### src/rtl/bc_mac_wseq.sv
// Weight bit-plane sequencer for the bit-serial MAC array: double-buffers one
// vector of activations and weights, then presents one weight bit-plane per cycle, LSB first.
module bc_mac_wseq #(
   parameter int N     = 8,
   parameter int ABITS = 4,
   parameter int WBITS = 8,
   parameter int IW    = 4
) (
   input  logic                 clk,
   input  logic                 rst_n,
   input  logic                 in_valid,
   output logic                 in_ready,
   input  logic [N*ABITS-1:0]   in_act,
   input  logic [N*WBITS-1:0]   in_wgt,
   input  logic                 mac_stall,
   output logic                 mac_valid,
   output logic [N*ABITS-1:0]   mac_act,
   output logic [N-1:0]         mac_weight,
   output logic                 mac_sft_en,
   output logic                 mac_first,
   output logic                 mac_last,
   output logic [IW-1:0]        plane_idx,
   output logic                 busy
);

   localparam logic [0:0] ST_IDLE = 1'b0;
   localparam logic [0:0] ST_RUN  = 1'b1;

   localparam logic [IW-1:0] LAST_PLANE = IW'(WBITS - 1);

   logic [0:0]           r_state;
   logic                 r_shadow_full;
   logic [N*ABITS-1:0]   r_shadow_act;
   logic [N*WBITS-1:0]   r_shadow_wgt;
   logic [N*WBITS-1:0]   r_active_wgt;

   logic                 r_mac_valid;
   logic [N*ABITS-1:0]   r_mac_act;
   logic [N-1:0]         r_mac_weight;
   logic                 r_mac_sft_en;
   logic                 r_mac_first;
   logic                 r_mac_last;
   logic [IW-1:0]        r_plane;

   logic                 w_run;
   logic                 w_accept;
   logic                 w_step;
   logic                 w_end;
   logic                 w_load_in;
   logic                 w_load_sh;
   logic                 w_load;
   logic                 w_to_shadow;
   logic                 w_shadow_full_nxt;
   logic [N*WBITS-1:0]   w_new_wgt;
   logic [N*ABITS-1:0]   w_new_act;
   logic [IW-1:0]        w_plane_inc;

   // Gather bit 'idx' of every lane's weight into one N-bit plane.
   function automatic logic [N-1:0] f_plane(input logic [N*WBITS-1:0] wgt,
                                            input logic [IW-1:0]      idx);
      logic [N-1:0] bits;
      bits = '0;
      for (int i = 0; i < N; i++) begin
         bits[i] = wgt[i*WBITS + int'(idx)];
      end
      return bits;
   endfunction

   assign w_run       = (r_state == ST_RUN);
   assign w_accept    = in_valid & ~r_shadow_full;
   assign w_step      = w_run & ~mac_stall;
   assign w_end       = w_step & (r_plane == LAST_PLANE);
   assign w_plane_inc = r_plane + IW'(1);

   // Active reload: straight from the input when idle, otherwise at the end of
   // the last plane, preferring the shadow over a freshly accepted vector.
   assign w_load_sh   = w_end & r_shadow_full;
   assign w_load_in   = w_accept & (~w_run | (w_end & ~r_shadow_full));
   assign w_load      = w_load_in | w_load_sh;
   assign w_to_shadow = w_accept & ~w_load_in;

   assign w_new_wgt = w_load_sh ? r_shadow_wgt : in_wgt;
   assign w_new_act = w_load_sh ? r_shadow_act : in_act;

   always_comb begin
      w_shadow_full_nxt = r_shadow_full | w_to_shadow;
      if (w_load_sh) begin
         w_shadow_full_nxt = w_to_shadow;
      end
   end

   always_ff @(posedge clk or negedge rst_n) begin
      if (!rst_n) begin
         r_state       <= ST_IDLE;
         r_shadow_full <= 1'b0;
         r_mac_valid   <= 1'b0;
         r_mac_act     <= '0;
         r_mac_weight  <= '0;
         r_mac_sft_en  <= 1'b0;
         r_mac_first   <= 1'b0;
         r_mac_last    <= 1'b0;
         r_plane       <= '0;
      end else begin
         r_shadow_full <= w_shadow_full_nxt;
         if (w_load) begin
            r_state      <= ST_RUN;
            r_mac_valid  <= 1'b1;
            r_mac_act    <= w_new_act;
            r_mac_weight <= f_plane(w_new_wgt, '0);
            r_mac_sft_en <= 1'b0;
            r_mac_first  <= 1'b1;
            r_mac_last   <= 1'b0;
            r_plane      <= '0;
         end else if (w_end) begin
            r_state      <= ST_IDLE;
            r_mac_valid  <= 1'b0;
            r_mac_weight <= '0;
            r_mac_sft_en <= 1'b0;
            r_mac_first  <= 1'b0;
            r_mac_last   <= 1'b0;
            r_plane      <= '0;
         end else if (w_step) begin
            r_mac_weight <= f_plane(r_active_wgt, w_plane_inc);
            r_mac_sft_en <= 1'b1;
            r_mac_first  <= 1'b0;
            r_mac_last   <= (w_plane_inc == LAST_PLANE);
            r_plane      <= w_plane_inc;
         end
      end
   end

   // Vector storage carries no reset; the full flags qualify it.
   always_ff @(posedge clk) begin
      if (w_load) begin
         r_active_wgt <= w_new_wgt;
      end
      if (w_to_shadow) begin
         r_shadow_act <= in_act;
         r_shadow_wgt <= in_wgt;
      end
   end

   assign in_ready   = ~r_shadow_full;
   assign busy       = w_run | r_shadow_full;
   assign mac_valid  = r_mac_valid;
   assign mac_act    = r_mac_act;
   assign mac_weight = r_mac_weight;
   assign mac_sft_en = r_mac_sft_en;
   assign mac_first  = r_mac_first;
   assign mac_last   = r_mac_last;
   assign plane_idx  = r_plane;

endmodule
### config.mk
export PLATFORM = asap7
export DESIGN_NAME = bc_mac_wseq
export DESIGN_NICKNAME = d
export VERILOG_FILES = /design/src/rtl/bc_mac_wseq.sv
export SDC_FILE = /design/constraint.sdc
export NUM_CORES = 1
export LEC_CHECK = 0
export ABC_AREA = 1
export CORE_MARGIN = 1
export CORE_UTILIZATION = 50
export CORNER = TC
export CTS_BUF_LIST = BUFx16f_ASAP7_75t_R
export CTS_CLUSTER_DIAMETER = 40
export DETAILED_ROUTE_END_ITERATION = 10
export DONT_BUFFER_PORTS = 1
export HOLD_SLACK_MARGIN = 3.0
export MAX_ROUTING_LAYER = M5
export PLACE_DENSITY = 0.68
export RECOVER_POWER = 25
export SLEW_MARGIN = 10
export SYNTH_ARGS = -nofsm -noshare
export SYNTH_HDL_FRONTEND = slang
export SYNTH_SLANG_ARGS = --single-unit
### constraint.sdc
# times in ps, capacitances in fF
create_clock -name clk -period 341 [get_ports clk]
set_input_delay 68.2 -clock clk [delete_from_list [all_inputs] [get_ports clk]]
set_output_delay 68.2 -clock clk [all_outputs]
set_load 1 [all_outputs]
==> results.md <==
- Fin. Hold Viols: 0
- IR drop worst, VDD: just over 0.007 V
- FP Rows: 64
- Leakage power: 0.1215 uW
- Asr flop ratio synth: 0.2344
- GPL Wtd Cong: 0.5951
- Status: finished, violations left
- Fillers: 1591
- Longest Clk Path Bufs: 3
- Iter 0 DRT Violations: ~210
- Post-Synthesis Mean Instance Area: roughly 0.13 sq um
- Design area: roughly 170 sq um
- Clock Pin Slew Worst Setup and Hold Paths: about 16 ps
- Via/cell ratio: 6.656
- Crit. End Element: flip-flop
- GRT Total Usage: 0.1144
- WS Path Type: reg2reg
- Die width: between 15 and 20 um
- Initial Utilization: 0.5037
- DP Area: ~150 sq um
- Skew-Pair Late Insertion Delay: approximately 70 ps
- Clock sink count: about 210
- Slew headroom: 0.2241
- H-tree depth: 1
- Top-count cell post-synth: NOR2x1
- Main synth FF type: DFFHQNx1
- Syn Inst Count: approximately 1.2k
- Yosys warnings: 1
- Largest family of logic cells by synthesized area: simple AND/OR/NAND/NOR gates
- Buffers on Ports: 0
- Final worst setup slack: -0.4293 ps
- DR WL M3: 1192 um
- Post-synthesis xor/xnor area fraction: 0.002126
- Ant. Diodes: 0
- Global-route wire length before repair: 4263 um
- Violated checks: negative setup slack
- Final Cycle Share: 1.001
- CTS root buf: BUFx16f
- Post-synthesis cell type count: 23
- Die Footprint: between 300 and 400 sq um
- Wire per inst: between 1.5 and 2 um
- Max Fanout on Critical Path: 71
- Post-Synthesis Cell Area: between 150 and 200 sq um
- R2R Setup Slk: -0.4 ps
- Worst EP arrival: slightly below 400 ps
- PwrDens: about 22000 mW/mm^2
- Core Footprint: 299.5 sq um
- Drt first pass iters: 3
- Worst-margin pin slew: approximately 250 ps
- Endpoints failing setup: 1
- Synth Register Bits: between 200 and 250
- Proportion of layout cells with a drive suffix above 1: 0.1156
- Largest net degree at the start of global routing: ~130
- Post-synthesis simple-gate area fraction: 0.2515
- Residual DRC: 0
- Vias in the first global route: about 8.6k
- Max Freq: 2.929 GHz
- RSZ-0062 raised after global routing: yes
- Total gr overflow: 0
- Top cells by count, synth: 286 x NOR2x1, 197 x AO21x1, 160 x DFFHQNx1
- M4 WL: 340 um
- Min-delay worst type: in2reg
- DR vias: around 9.4k
- DP HPWL: between 1500 and 2000 um
- Layout area overhead: 10.34%
- Synth top area share: 0.3092
- Antenna Violating Nets Remaining: 0
- # nets final: between 1k and 1.5k
- Final slew viol count: 0
- Crit path time final: 341.4 ps
- Sequential-to-total area share from yosys stat: 0.4324
- TritonCTS clock tree: built
- Fin util: 0.5558
- Synth area leaders: DFFHQNx1 31%, NOR2x1 17%, DFFASRHQNx1 12%
- Total wire length: roughly 2700 um
- IO Pins: 150
- Leading area contributor after synthesis: DFFHQNx1
- Post-synthesis compound-gate area fraction: 0.2378
- Adder-Cell Fraction of Synth Area: 0
- Clk_skew: between 6 and 7 ps
- M2 WL: between 1000 and 1500 um
- Critical Path RT: roughly 390 ps
- Die H: between 15 and 20 um
- CP startpoint kind: flip-flop
- Max-Cap Viols: 0
- CTS Buf Count: 14
-- final cells by class --
class,instances,area (sq um),share of cell area
Inverter,118,5.220,0.03135
Clock inverter,9,0.8165,0.004905
Tap cell,128,3.732,0.02242
Timing Repair Buffer,112,10.19,0.06122
Sequential cell,209,65.23,0.3918
Tie cell,49,2.143,0.01287
Multi-Input combinational cell,768,74.33,0.4465
Clock buffer,15,4.811,0.02890
-- cell families (layout without fill, tap and decap cells) --
group                  after synthesis  in the layout
XOR/XNOR                             2              2
buffers and inverters              197            254
other                                1             49
AO/OA/AOI/OAI                      356            356
flip-flops                         209            209
AND/OR/NAND/NOR                    410            410
-- per-stage QoR --
stage,std cells,worst slack (ps),setup TNS (ps),total power (uW),hold slack [ps]
after global routing,1408,-1.568,-1.847,3872,3.113
final,1408,-0.4293,-0.4293,3726,5.145
after global placement,1301,0.2682,0,3135,48.10
after CTS,1379,2.646,0,3742,3.002
after detailed placement,1301,-9.179,-51.83,3151,48.15
after floorplan,1223,29.57,0,3010,47.04
-- state kept, by name (all words and copies together) (netlist names) --
register / cells
r_shadow_wgt: 64
mac_act: 32
mac_first: 1
plane_idx: 4
mac_last: 1
mac_sft_en: 1
r_shadow_act: 32
r_active_wgt: 64
mac_valid: 1
r_shadow_full: 1
mac_weight: 8
-- critical path, cell delays in order, from the launching register on --
cell,delay [ps]
DFFASRHQNx1,70
NOR2x1,29
NAND3x2,25
NOR2x2,20
INVx3,10
AOI21x1,29
BUFx24,39
NOR2x1,33
AOI21x1,18
-- layout by cell type, fill, tap and decap left out, types with 24 or more instances in the layout --
master	n
AOI21x1	121
INVx1	119
DFFHQNx1	160
DFFASRHQNx1	49
NOR2x1	285
BUFx2	83
TIEHIx1	49
NAND2x1	91
AO21x1	197
OAI21x1	33
NAND3x1	24
-- worst paths after layout --
kind                                  from               end  depth (start not counted)
setup reg to reg              plane_idx[2]  r_active_wgt[29]                          8
hold / removal                  in_wgt[51]  r_shadow_wgt[51]                          1
hold reg to reg            r_shadow_act[8]        mac_act[8]                          2
max in group asynchronous            rst_n        mac_act[6]                          1
min in group asynchronous            rst_n       mac_act[25]                          1
setup / recovery              plane_idx[2]  r_active_wgt[29]                          8
-- power by group --
part	switching (uW)	internal, uW
sequential	187	1390
combinational	925	642
clock	268	312
total	1380	2350
-- layer usage --
layer  part of all wire  global-route usage
M3                 0.44              0.1624
M6                    0                   -
M2                 0.40              0.2031
M5                0.043             0.02110
M7                    0                   -
M4                 0.12             0.04620
-- what timing repair did --
item	CTS	global route
cloned	0	0
gates resized for setup	2	6
hold buffers	54	29
setup buffers	0	0
hold endpoints to repair	102	29
endpoints found under the setup margin	8	34
No activity file was read; power rests on OpenSTA's default activity.
